### src/rtl/spi_pkg.sv
// Shared definitions for the SPI master: state codes, SCK divide encodings,
// the half-period helper and the default sizes.
package spi_pkg;

  localparam int DW_DEF  = 8;
  localparam int NSS_DEF = 16;

  localparam logic [1:0] ST_IDLE   = 2'd0;
  localparam logic [1:0] ST_SEND   = 2'd1;
  localparam logic [1:0] ST_FINISH = 2'd2;

  localparam logic [1:0] CDIV_4  = 2'd0;
  localparam logic [1:0] CDIV_8  = 2'd1;
  localparam logic [1:0] CDIV_16 = 2'd2;
  localparam logic [1:0] CDIV_32 = 2'd3;

  // SCK half-period in clk cycles, i.e. 2 << cdiv
  function automatic logic [4:0] half_period(input logic [1:0] cdiv);
    case (cdiv)
      CDIV_4:  return 5'd2;
      CDIV_8:  return 5'd4;
      CDIV_16: return 5'd8;
      CDIV_32: return 5'd16;
      default: return 5'd16;
    endcase
  endfunction

endpackage

### src/rtl/spi_master_ss16_ss_decoder.sv
// Combinational address to active-low slave-select decoder; all lines
// stay high when en is low or the address matches no line.
module ss_decoder #(
  parameter int NSS = 16,
  parameter int AW  = 4
) (
  input  logic [AW-1:0]  addr,
  input  logic           en,
  output logic [NSS-1:0] ss
);

  for (genvar i = 0; i < NSS; i++) begin : g_sel
    assign ss[i] = ~(en && (addr == AW'(i)));
  end

endmodule

### src/rtl/spi_master_ss16.sv
// SPI mode-0 byte master driving one of NSS active-low slave selects.
// Define SPI_MASTER_RX_EN to build the receive path; otherwise rdata is 0.
module spi_master_ss16
  import spi_pkg::*;
#(
  parameter int DW  = DW_DEF,
  parameter int NSS = NSS_DEF,
  parameter int AW  = $clog2(NSS)
) (
  input  logic           clk,
  input  logic           rstb,
  input  logic           start,
  input  logic           mlb,
  input  logic [1:0]     cdiv,
  input  logic [DW-1:0]  tdat,
  input  logic [AW-1:0]  addr,
  input  logic           din,
  output logic           sck,
  output logic           dout,
  output logic [NSS-1:0] ss,
  output logic           done,
  output logic           busy,
  output logic [DW-1:0]  rdata
);

  localparam int BW = $clog2(DW + 1);

  logic [1:0]    state;
  logic [DW-1:0] tx_sr;
  logic          mlb_q;
  logic [1:0]    cdiv_q;
  logic [AW-1:0] addr_q;
  logic [4:0]    div_cnt;
  logic [BW-1:0] bit_cnt;
  logic          half_tick;

  assign half_tick = (div_cnt == half_period(cdiv_q) - 5'd1);

  // The slave select is live for exactly as long as busy is high
  ss_decoder #(.NSS(NSS), .AW(AW)) u_dec (
    .addr (addr_q),
    .en   (busy),
    .ss   (ss)
  );

  always_ff @(posedge clk or posedge rstb) begin
    if (rstb) begin
      state   <= ST_IDLE;
      tx_sr   <= '0;
      mlb_q   <= 1'b0;
      cdiv_q  <= CDIV_4;
      addr_q  <= '0;
      div_cnt <= '0;
      bit_cnt <= '0;
      sck     <= 1'b0;
      dout    <= 1'b0;
      done    <= 1'b0;
      busy    <= 1'b0;
    end else begin
      done <= 1'b0;
      case (state)
        ST_IDLE: begin
          if (start) begin
            tx_sr   <= tdat;
            mlb_q   <= mlb;
            cdiv_q  <= cdiv;
            addr_q  <= addr;
            dout    <= mlb ? tdat[DW-1] : tdat[0];
            busy    <= 1'b1;
            bit_cnt <= '0;
            div_cnt <= '0;
            sck     <= 1'b0;
            state   <= ST_SEND;
          end
        end
        ST_SEND: begin
          if (!half_tick) begin
            div_cnt <= div_cnt + 5'd1;
          end else begin
            div_cnt <= '0;
            sck     <= ~sck;
            // Rising edge counts a bit; falling edge either ends or advances
            if (!sck) begin
              bit_cnt <= bit_cnt + 1'b1;
            end else if (bit_cnt == BW'(DW)) begin
              state <= ST_FINISH;
            end else begin
              tx_sr <= mlb_q ? (tx_sr << 1) : (tx_sr >> 1);
              dout  <= mlb_q ? tx_sr[DW-2] : tx_sr[1];
            end
          end
        end
        ST_FINISH: begin
          done  <= 1'b1;
          busy  <= 1'b0;
          dout  <= 1'b0;
          state <= ST_IDLE;
        end
        default: state <= ST_IDLE;
      endcase
    end
  end

`ifdef SPI_MASTER_RX_EN
  logic [DW-1:0] rx_sr;

  // Receive order mirrors transmit order so loopback returns tdat
  always_ff @(posedge clk or posedge rstb) begin
    if (rstb) begin
      rx_sr <= '0;
      rdata <= '0;
    end else if (state == ST_IDLE && start) begin
      rx_sr <= '0;
    end else if (state == ST_SEND && half_tick && !sck) begin
      rx_sr <= mlb_q ? {rx_sr[DW-2:0], din} : {din, rx_sr[DW-1:1]};
    end else if (state == ST_FINISH) begin
      rdata <= rx_sr;
    end
  end
`else
  logic unused_din;
  assign unused_din = din;
  assign rdata      = '0;
`endif

endmodule

### config.mk
export PLATFORM = asap7
export DESIGN_NAME = spi_master_ss16
export DESIGN_NICKNAME = d
export VERILOG_FILES = /design/src/rtl/spi_pkg.sv /design/src/rtl/spi_master_ss16_ss_decoder.sv /design/src/rtl/spi_master_ss16.sv
export SDC_FILE = /design/constraint.sdc
export NUM_CORES = 1
export LEC_CHECK = 0
export BUFFER_PORTS_ARGS = -buffer_cell BUFx3_ASAP7_75t_R
export CAP_MARGIN = 5
export CORE_MARGIN = 0.75
export CORE_UTILIZATION = 50
export CORNER = TC
export CTS_BUF_LIST = BUFx16f_ASAP7_75t_R
export DETAILED_ROUTE_END_ITERATION = 8
export GPL_ROUTABILITY_DRIVEN = 0
export GPL_TIMING_DRIVEN = 0
export PLACE_DENSITY = 0.76
export SKIP_LAST_GASP = 1
export SLEW_MARGIN = 20
export SYNTH_ARGS = -nofsm -noshare
export SYNTH_HDL_FRONTEND = slang
export SYNTH_SLANG_ARGS = --single-unit
### constraint.sdc
# times in ps, capacitances in fF
create_clock -name clk -period 257 [get_ports clk]
set_input_delay 51.4 -clock clk [delete_from_list [all_inputs] [get_ports clk]]
set_output_delay 51.4 -clock clk [all_outputs]
set_load 3 [all_outputs]
# Word-level counts from Yosys, hierarchy flattened
# Index checks and enable logic that the tools add are counted.
# totals
regBits	30
input_bits	19
out_inout_bits	28
elab_cells	121
# classes
addsub	3
n_eq_ne	28
mux	32
n_bitwise	17
reduce_logical	30
# op_table
operator	n
two-way mux 8 bit	5
== test 4 bit (second input constant)	9
case mux 5 bit (4 select lines)	1
inverter 1 bit	17
== test 4 x 3 -> 1 bit (second input constant)	4
logical AND 1 bit	16
case mux 8 bit (2 select lines)	1
two-way mux 4 bit	3
!= test 2 bit (second input constant)	6
two-way mux 1 bit	10
two-way mux 5 bit	2
case mux 5 bit (2 select lines)	1
AND reduction 5 bit	2
== test 4 x 2 -> 1 bit (second input constant)	2
two-way mux 2 bit	4
case mux 4 bit (2 select lines)	1
AND reduction 4 bit	2
== test 2 bit (second input constant)	3
AND reduction 2 bit	3
adder 5 x 1 -> 5 bit (second input constant)	1
== test 5 bit	1
subtractor 5 x 1 -> 5 bit (second input constant)	1
adder 4 x 1 -> 4 bit (second input constant)	1
== test 2 x 1 -> 1 bit (second input constant)	2
9 further kinds	12

# Longest topological paths before layout
# Gate-level depths: netlist of the first run.
# logic_depth
depth_word	6
depth_mapped	8

# Cells and area by module
# Synthesis of the first run repeated with hierarchy kept, for this count alone.
# hier_totals
hier_cells	263
hier_area_um2	33.665
# by_module_without_submodules
mod	instances	cells_each	area_per_inst_um2
spi_master_ss16	1	235	30.778
ss_decoder	1	28	2.887

# Worst setup path before layout of the first run
# No wires, ideal clock.
# synth_path
path_kind	flip-flop to flip-flop
startpoint	register div_cnt[3]
endpoint	register tx_sr[0]
setup_time_ps	26.6
arrival_time_ps	258.8
t_required_ps	230.4
slack_ps	-28.4
stages_incl_launch_ff	7
path_buffers	0
synth_period_minus_slack_ps	285.4
path_cell_list	DFFASRHQNx1 > OR3x1 > AO21x1 > AO221x1 > OAI21x1 > OAI21x1 > AOI22x1
# synth_via
elab_chain_len	3
# synth_rtl
element	line_no	text
start, declared	spi_master_ss16.sv:33	logic [4:0] div_cnt;
start signal, assigned	spi_master_ss16.sv:78	div_cnt <= div_cnt + 5'd1;
== test 5 bit	spi_master_ss16.sv:37	assign half_tick = (div_cnt == half_period(cdiv_q) - 5'd1);
!= test 2 bit (no line)	-	
AND reduction 5 bit (no line)	-	
end signal, assigned	spi_master_ss16.sv:64	tx_sr <= tdat;
end signal, assigned	spi_master_ss16.sv:88	tx_sr <= mlb_q ? (tx_sr << 1) : (tx_sr >> 1);
end, declared	spi_master_ss16.sv:29	logic [DW-1:0] tx_sr;
# Every way passes these cells.
# A chain may end at the register's enable or synchronous reset.

# Final worst setup path of the first run
# layout_path
startpoint	register div_cnt[3]
endpoint	register tx_sr[1]
# Same word-level chain as after synthesis.

==> results.yml, run 1 <==
clocking:
  clockBufferDepth: 2
  htreeDepth: 2
  clk_latency_ps: 39
  clkSinkCount: 30
  cts_tree: "built"
  cts_buffers: 5
  cts_root_buffer: "BUFx16f"
  clk_pin_slew_ps: 10
  hold_buffers: 0
drt:
  route.m4.wl_um: 56
  wl_m2_um: 191
  ant_nets: 0
  drc: 0
  routed_via_density: 6.03
  m3_wirelength_um: 269
  wl_per_cell_um: 1.45
  drtIter0Drc: 28
  wirelength_um: 534
  vias: 2219
  first_pass_iters: 2
power_and_ir_drop:
  sequentialPowerShare: 0.301
  p_int_mw: 0.238
  p_per_area_nw_per_um2: 7790
  p_switching_mw: 0.0710
  clockPowerShare: 0.637
  power.leakage_nw: 43.2
  vdd_drop_max_v: 0.00521
  p_total_mw: 0.309
  p_sw_frac: 0.230
  p_comb_frac: 0.062
job:
  cap_violations: 0
grt:
  grt_max_degree: 14
  grt_pass1_wl_um: 852
  grt_pass1_vias: 2000
  grt_usage: 0.0828
  gr-total-overflow: 0
placed_design:
  dpl.hpwl_um: 380
  numPortBuffers: 37
  dp.cells: 340
  place_area_um2: 34.6
  post-place-ws_ps: -42.0
setup_path:
  cp_data_arrival_time_ps: 289
  crit_fanout: 8
  critPathKind: "reg -> reg"
  cp-start-kind: "flip-flop"
  worstPathRequired_ps: 274
  path_cells: "OR3x1 -> AO21x1 -> AO221x2 -> OAI21x1 -> OAI21x1 -> BUFx6f -> AOI22x1"
  worst_setup_path_end_kind: "flip-flop"
  critPathSlowestCell: "DFFASRHQNx1"
  worst_path_largest_cell_delay_ps: 68
  cpMostUsedCell: "OAI21x1"
logic_synthesis:
  synth_cell_types: 27
  synthArstFlopShare: 1.00
  synth_most_common_cell: "DFFASRHQNx1"
  synth-xor-area-share: 0.0172
  avgSynthCellArea_um2: 0.132
  yosysTopAreaCell: "DFFASRHQNx1"
  ys_seq_elements: 30
  synth-seq-area-share: 0.407
  synth_area_leaders: "DFFASRHQNx1 41%, NAND2x1 7.5%, BUFx2 4.7%"
  synth-simple-area-share: 0.236
  synth_warnings: 1
  synth_area_um2: 28.0
  synth_top_area_share: 0.407
  synthFlopType: "DFFASRHQNx1"
  synth_comb_area_leader: "compound AO/OA/AOI/OAI gates"
  synthTopCellsByCount: "30 x DFFASRHQNx1, 26 x INVx1, 24 x NAND2x1"
  yosys.area_share.adder: 0
  synth_compound_area_frac: 0.246
  syn_inst: 211
die:
  die_area_um2: 80.6
  pin_count: 47
  die_x_um: 8.98
  rows: 27
  fp.dieH_um: 8.98
  start_util: 0.514
  coreArea_um2: 54.3
timing:
  final.setup.worst_slack_ps: -14.7
  fmax_ghz: 3.68
  setup-tns-final_ps: -196
  hold_ws_ps: 25.6
  min_period_ps: 272
  maxSlewViolCount: 0
  slew_headroom: 0.772
  hold_viol_final: 0
  skew_ps: 2.59
  finalSetupViolCount: 24
  min_period_over_period: 1.06
  worst_pin_slew_ps: 72.9
  rsz0062_at_grt: "yes"
status:
  status: "finished with violations"
  violations: "negative setup slack"
final_layout:
  antenna_cells: 0
  drive_gt1_frac: 0.420
  fin_area_um2: 39.6
  utilization: 0.729
  finalNetCount: 332
  stdcell_count: 368
  area_delta_synth_final_pct: 41.6
worst_hold_path:
  hold_class: "in -> async"
layer usage:
metal	up-vias	GRT usage	share of wire
M1	875	-	-
M2	1189	0.183	0.36
M3	127	0.169	0.50
M4	28	0.0268	0.10
M5	0	0.0242	0.030
M6	0	0	0
M7	-	0	0
cell usage in the layout (no fill, tap or decap), types with 2 or more instances in the layout:
| cell | count |
|---|---|
| OR4x1 | 3 |
| AND3x1 | 8 |
| BUFx2 | 11 |
| OR5x1 | 2 |
| BUFx6f | 13 |
| NAND2x1 | 21 |
| OA21x2 | 11 |
| INVx2 | 8 |
| NAND2x2 | 3 |
| TIELOx1 | 8 |
| INVx1 | 21 |
| DFFASRHQNx1 | 30 |
| AOI21x1 | 4 |
| AO21x1 | 14 |
| TIEHIx1 | 30 |
| OR3x1 | 15 |
| OAI21x1 | 4 |
| NOR2x1 | 6 |
| BUFx16f | 5 |
| BUFx3 | 54 |
| AOI22x1 | 8 |
| OR2x2 | 4 |
| AND2x2 | 6 |
| XNOR2x2 | 2 |
| AOI211x1 | 7 |
| AND2x4 | 2 |
| OA211x2 | 9 |
power by group through the flow:
| stage | clock, mW | combinational (mW) | sequential, mW |
|---|---|---|---|
| after global placement | 0 | 0.0178 | 0.0946 |
| after CTS | 0.198 | 0.0191 | 0.0929 |
| final | 0.196 | 0.0192 | 0.0929 |
| after detailed placement | 0 | 0.0191 | 0.0944 |
| after global routing | 0.203 | 0.0204 | 0.0928 |
| after floorplan | 0 | 0.0104 | 0.0945 |
cells by family (layout without fill, tap and decap cells):
| logic type | count (synthesis) | after routing |
|---|---|---|
| AND/OR/NAND/NOR | 73 | 73 |
| AO/OA/AOI/OAI | 58 | 58 |
| flip-flops | 30 | 30 |
| XOR/XNOR | 3 | 3 |
| other | 2 | 38 |
| buffers and inverters | 45 | 112 |
flip-flops by register name, summed over array words and instances, names as in the netlist:
| register | cells |
|---|---|
| tx_sr | 8 |
| busy | 1 |
| cdiv_q | 2 |
| state | 2 |
| div_cnt | 5 |
| dout | 1 |
| sck | 1 |
| done | 1 |
| mlb_q | 1 |
| bit_cnt | 4 |
| addr_q | 4 |
repair_timing:
item / in CTS / in global routing
setup buffers: 17 / 4
pin swaps: 19 / 14
gates resized for setup: 20 / 7
setup endpoints to repair: 38 / 33
gates cloned: 0 / 0
worst max-delay path, delay by kind of cell, from the launching register on:
family | cells | cell delay (ps)
simple gates | 1 | 35
buf+inv | 1 | 25
flops | 1 | 68
compound gates | 5 | 119
final timing paths:
path	slack, ps	endpoint	start	cells past startpoint
setup / recovery	-15	tx_sr[1]	div_cnt[3]	7
hold / removal	26	addr_q[3]	rstb	2
setup reg to reg	-15	tx_sr[1]	div_cnt[3]	7
hold reg to reg	57	tx_sr[3]	tx_sr[3]	1
max in group asynchronous	172	tx_sr[6]	rstb	3
min in group clk	36	cdiv_q[1]	cdiv[1]	2
cell type report:
| class | instances | area [µm²] |
|---|---|---|
| timing repair buffer | 60 | 5.83 |
| fill | 293 | 14.7 |
| inverter | 26 | 1.22 |
| tap | 54 | 1.57 |
| clock buffer | 5 | 1.60 |
| sequential | 30 | 11.4 |
| buffer | 18 | 1.59 |
| tie | 38 | 1.66 |
| multi-input combinational | 134 | 14.6 |
| clock inverter | 3 | 0.160 |
Note: power is estimated with default switching activity, not from simulation.
==> run 2, diff against run 1 <==
Settings changed: REMOVE_ABC_BUFFERS from default to 1.
==> run 2 against run 1 <==
Compared with the run above: the run still ends with negative setup slack unresolved; flip-flop and latch count unchanged; combinational power down 17%; critical path depth up 1; critical endpoint is now tx_sr[2]; largest power group unchanged; highest routed layer unchanged.
==> results.yml, run 2 (synthesized netlist as in run 1, its figures left out) <==
setup_path:
  r2r_cells: 8
  crit_fanout: 8
  cp_data_arrival_time_ps: 289
  cp-start-kind: "flip-flop"
  worstPathRequired_ps: 274
  critPathSlowestCell: "DFFASRHQNx1"
  cpMostUsedCell: "OAI21x1"
  timing.rr.end: "tx_sr[2]"
  critPathKind: "reg -> reg"
  worst_path_largest_cell_delay_ps: 63
  rr_startpoint: "cdiv_q[0]"
  ff2ff_setup_slack_ps: -15
  worst_setup_path_end_kind: "flip-flop"
  path_cells: "BUFx3 -> NAND2x1 -> AO21x1 -> AO221x2 -> OAI21x1 -> OAI21x1 -> BUFx6f -> AOI22x1"
placed_design:
  numPortBuffers: 37
  place_area_um2: 32.9
  post-place-ws_ps: -157
  dp.cells: 319
  dpl.hpwl_um: 360
power_and_ir_drop:
  p_per_area_nw_per_um2: 8020
  vdd_drop_max_v: 0.00361
  sequentialPowerShare: 0.301
  clockPowerShare: 0.648
  p_int_mw: 0.235
  p_sw_frac: 0.239
  power.leakage_nw: 41.5
  p_comb_frac: 0.052
  p_switching_mw: 0.0738
timing:
  setup-tns-final_ps: -223
  min_period_over_period: 1.06
  maxSlewViolCount: 0
  rsz0062_at_grt: "yes"
  fmax_ghz: 3.68
  finalSetupViolCount: 24
  hold_viol_final: 0
  worst_pin_slew_ps: 129
  min_period_ps: 272
  final.setup.worst_slack_ps: -14.9
  skew_ps: 2.15
  slew_headroom: 0.598
drt:
  wirelength_um: 536
  drtIter0Drc: 24
  m3_wirelength_um: 273
  route.m4.wl_um: 51
  first_pass_iters: 3
  wl_m2_um: 183
  routed_via_density: 6.12
  ant_nets: 0
  vias: 2209
  wl_per_cell_um: 1.48
  drc: 0
status:
  violations: "negative setup slack"
  status: "finished with violations"
grt:
  grt_pass1_wl_um: 898
  grt_usage: 0.0896
  grt_max_degree: 31
  grt_pass1_vias: 2122
  gr-total-overflow: 0
final_layout:
  drive_gt1_frac: 0.404
  largest_reg_flops: 8
  antenna_cells: 0
  final_cell_mix: "65 x BUFx3, 30 x DFFASRHQNx1, 30 x TIEHIx1"
  top_regs: "tx_sr x8, div_cnt x5"
  fillCellCount: 284
  layout_commonest_cell: "BUFx3"
  utilization: 0.710
  fin_area_um2: 38.5
  area_delta_synth_final_pct: 37.9
  largest_register: "tx_sr"
  stdcell_count: 361
  finalNetCount: 325
die:
  rows: 27
  start_util: 0.514
  fp.dieH_um: 8.98
  die_x_um: 8.98
  coreArea_um2: 54.3
  die_area_um2: 80.6
  pin_count: 47
worst_hold_path:
  hold_class: "in -> reg"
  min_from: "cdiv[0]"
  holdPathStages: 2
  min_to: "cdiv_q[0]"
clocking:
  clkSinkCount: 30
  clk_latency_ps: 39
  cts_tree: "built"
  clockBufferDepth: 2
  htreeDepth: 2
  cts_root_buffer: "BUFx16f"
  hold_buffers: 0
  cts_buffers: 5
  clk_pin_slew_ps: 10
job:
  cap_violations: 0
[run 2: per-layer routing]
| metal | track usage | share of wire | vias to the layer above |
|---|---|---|---|
| M7 | 0 | 0 | - |
| M6 | 0 | 0 | 0 |
| M5 | 0.0424 | 0.052 | 0 |
| M4 | 0.0273 | 0.095 | 38 |
| M3 | 0.181 | 0.51 | 124 |
| M2 | 0.188 | 0.34 | 1185 |
| M1 | - | - | 862 |
[run 2: layout make-up]
| class | count | area [µm²] | share of cell area |
|---|---|---|---|
| Clock buffer | 5 | 1.60 | 0.0416 |
| Clock inverter | 3 | 0.175 | 0.00454 |
| Inverter | 26 | 1.20 | 0.0310 |
| Multi-Input combinational cell | 134 | 14.4 | 0.374 |
| Sequential cell | 30 | 11.4 | 0.295 |
| Tap cell | 54 | 1.57 | 0.0408 |
| Tie cell | 38 | 1.66 | 0.0431 |
| Timing Repair Buffer | 71 | 6.56 | 0.170 |
[run 2: power by group through the flow]
stage | sequential (mW) | combinational (mW) | clock, mW
after floorplan | 0.0945 | 0.00830 | 0
after global placement | 0.0945 | 0.0156 | 0
after detailed placement | 0.0946 | 0.0157 | 0
after CTS | 0.0930 | 0.0158 | 0.201
after global routing | 0.0928 | 0.0171 | 0.207
final | 0.0929 | 0.0159 | 0.200
[run 2: worst max-delay path by stage]
stage | end | slack [ps] | start
final | tx_sr[2] | -15 | cdiv_q[0]
after global routing | bit_cnt[1] | -22 | cdiv_q[0]
after CTS | ss[6] | -11 | addr_q[3]
after detailed placement | tx_sr[2] | -157 | state[0]
after global placement | tx_sr[3] | -157 | state[0]
after floorplan | tx_sr[0] | -110 | state[0]
[run 2: per-stage QoR]
step | hold WS [ps] | power [mW]
floorplan | 55.2 | 0.103
CTS | 35.2 | 0.310
global route | 33.4 | 0.317
finish | 35.4 | 0.309
detailed placement | 57.0 | 0.110
global placement | 56.6 | 0.110
[run 2: worst max-delay path, delay by kind of cell (launching register included)]
kind | cells | cell delay [ps]
compound gates | 5 | 123
buf+inv | 2 | 52
flops | 1 | 63
simple gates | 1 | 10
[run 2: what timing repair did]
action,CTS,global route
setup endpoints to repair,35,33
setup buffers,29,5
gates resized for setup,11,6
pin swaps,18,22
==> run 3, diff against run 2 <==
Settings changed: SKIP_LAST_GASP 1 to default.
==> run 3 against run 2 <==
Compared with the run above: the flow still finishes with violations (negative setup slack); global-route usage about the same; clock skew barely moved; cell count unchanged; total power is essentially flat; register-to-register slack barely moved; design area stayed put; die area unchanged; core utilization did not move; critical endpoint unchanged; largest cell class unchanged; highest routed layer unchanged.
==> results.yml, run 3 (synthesized netlist as in run 1, its figures left out) <==
status:
  status: "finished with violations"
  violations: "negative setup slack"
job:
  cap_violations: 0
setup_path:
  ff2ff_setup_slack_ps: -15
  worst_setup_path_end_kind: "flip-flop"
  crit_fanout: 8
  cp-start-kind: "flip-flop"
  rr_startpoint: "cdiv_q[0]"
  cp_data_arrival_time_ps: 289
  timing.rr.end: "tx_sr[2]"
  r2r_cells: 8
  critPathKind: "reg -> reg"
  worstPathRequired_ps: 274
drt:
  m3_wirelength_um: 272
  top_layer_used: "M5"
  drtIter0Drc: 20
  ant_nets: 0
  wl_m2_um: 185
  routed_via_density: 6.15
  route.m4.wl_um: 50
  vias: 2220
  drc: 0
  first_pass_iters: 3
  wl_per_cell_um: 1.48
  wirelength_um: 536
final_layout:
  area_delta_synth_final_pct: 37.9
  largest_register: "tx_sr"
  stdcell_count: 361
  layout_commonest_cell: "BUFx3"
  finalNetCount: 325
  drive_gt1_frac: 0.404
  top_regs: "tx_sr x8, div_cnt x5"
  largest_reg_flops: 8
  antenna_cells: 0
  final_cell_mix: "65 x BUFx3, 30 x DFFASRHQNx1, 30 x TIEHIx1"
  fin_area_um2: 38.5
worst_hold_path:
  min_to: "cdiv_q[0]"
  holdPathStages: 2
  hold_class: "in -> reg"
  min_from: "cdiv[0]"
die:
  coreArea_um2: 54.3
  fp.dieH_um: 8.98
  die_area_um2: 80.6
  start_util: 0.514
  pin_count: 47
  rows: 27
  die_x_um: 8.98
grt:
  grt_pass1_wl_um: 897
  grt_usage: 0.0895
  grt_max_degree: 31
  grt_pass1_vias: 2122
  gr-total-overflow: 0
clocking:
  clockBufferDepth: 2
  cts_buffers: 5
  htreeDepth: 2
  clkSinkCount: 30
  clk_pin_slew_ps: 10
  clk_latency_ps: 39
  cts_tree: "built"
  hold_buffers: 0
  cts_root_buffer: "BUFx16f"
timing:
  min_period_ps: 272
  rsz0062_at_grt: "yes"
  slew_headroom: 0.595
  final.setup.worst_slack_ps: -14.9
  fmax_ghz: 3.68
  skew_ps: 2.16
  finalSetupViolCount: 24
  hold_viol_final: 0
  worst_pin_slew_ps: 129
  maxSlewViolCount: 0
  min_period_over_period: 1.06
power_and_ir_drop:
  power.leakage_nw: 41.5
  p_per_area_nw_per_um2: 8020
  vdd_drop_max_v: 0.00361
placed_design:
  numPortBuffers: 37
  place_area_um2: 32.9
  dpl.hpwl_um: 360
  dp.cells: 319
run 3: cell counts in the layout (fill, tap and decap cells not counted):
No cell type changed its count.
run 3: critical path, cell delays in order (launching register included):
cell         delay [ps]
DFFASRHQNx1          63
BUFx3                27
NAND2x1              10
AO21x1               20
AO221x2              41
OAI21x1              26
OAI21x1              19
BUFx6f               26
AOI22x1              17
run 3: routing by layer:
metal,global-route usage,up-vias
M1,-,862
M5,0.0424,0
M6,0,0
M2,0.187,1194
M3,0.181,126
M7,0,-
M4,0.0273,38
run 3: how the worst max path moves through the flow:
| stage | startpoint | endpoint |
|---|---|---|
| 3_5_place_dp | state[0] | tx_sr[2] |
| 5_1_grt | cdiv_q[0] | bit_cnt[1] |
| 2_1_floorplan | state[0] | tx_sr[0] |
| 6_report | cdiv_q[0] | tx_sr[2] |
| 4_1_cts | addr_q[3] | ss[6] |
| 3_3_place_gp | state[0] | tx_sr[3] |
run 3: power breakdown:
part	switching [mW]	internal [mW]	total [mW]
Clock	0.0634	0.137	0.200
Combinational	0.0104	0.00546	0.0159
Sequential	0	0.0929	0.0929
Total	0.0738	0.235	0.309
run 3: metrics by stage:
stage	setup slack, ps	utilization	setup TNS [ps]	hold WS [ps]	power [mW]
floorplan	-110	-	-1190	55.2	0.103
global placement	-157	0.606	-1855	56.6	0.110
detailed placement	-157	0.606	-1855	57.0	0.110
CTS	-11.3	0.696	-141	35.2	0.310
global route	-22.1	0.710	-429	33.4	0.317
finish	-14.9	0.710	-219	35.6	0.309
run 3: final cells by class:
type | instances | area, µm²
clock buffers | 5 | 1.60
clock inverters | 3 | 0.175
fillers | 284 | 15.8
inverters | 26 | 1.20
multi-input cells | 134 | 14.4
flip-flops and latches | 30 | 11.4
well taps | 54 | 1.57
tie cells | 38 | 1.66
repair buffers | 71 | 6.56
run 3: repair_timing:
item                                   4_1_cts  5_1_grt
pin swaps                                   20       22
gates resized for setup                     11        6
cloned                                       0        0
setup endpoints to repair                   35       33
endpoints found under the hold margin        0        0
setup buffers                               29        5
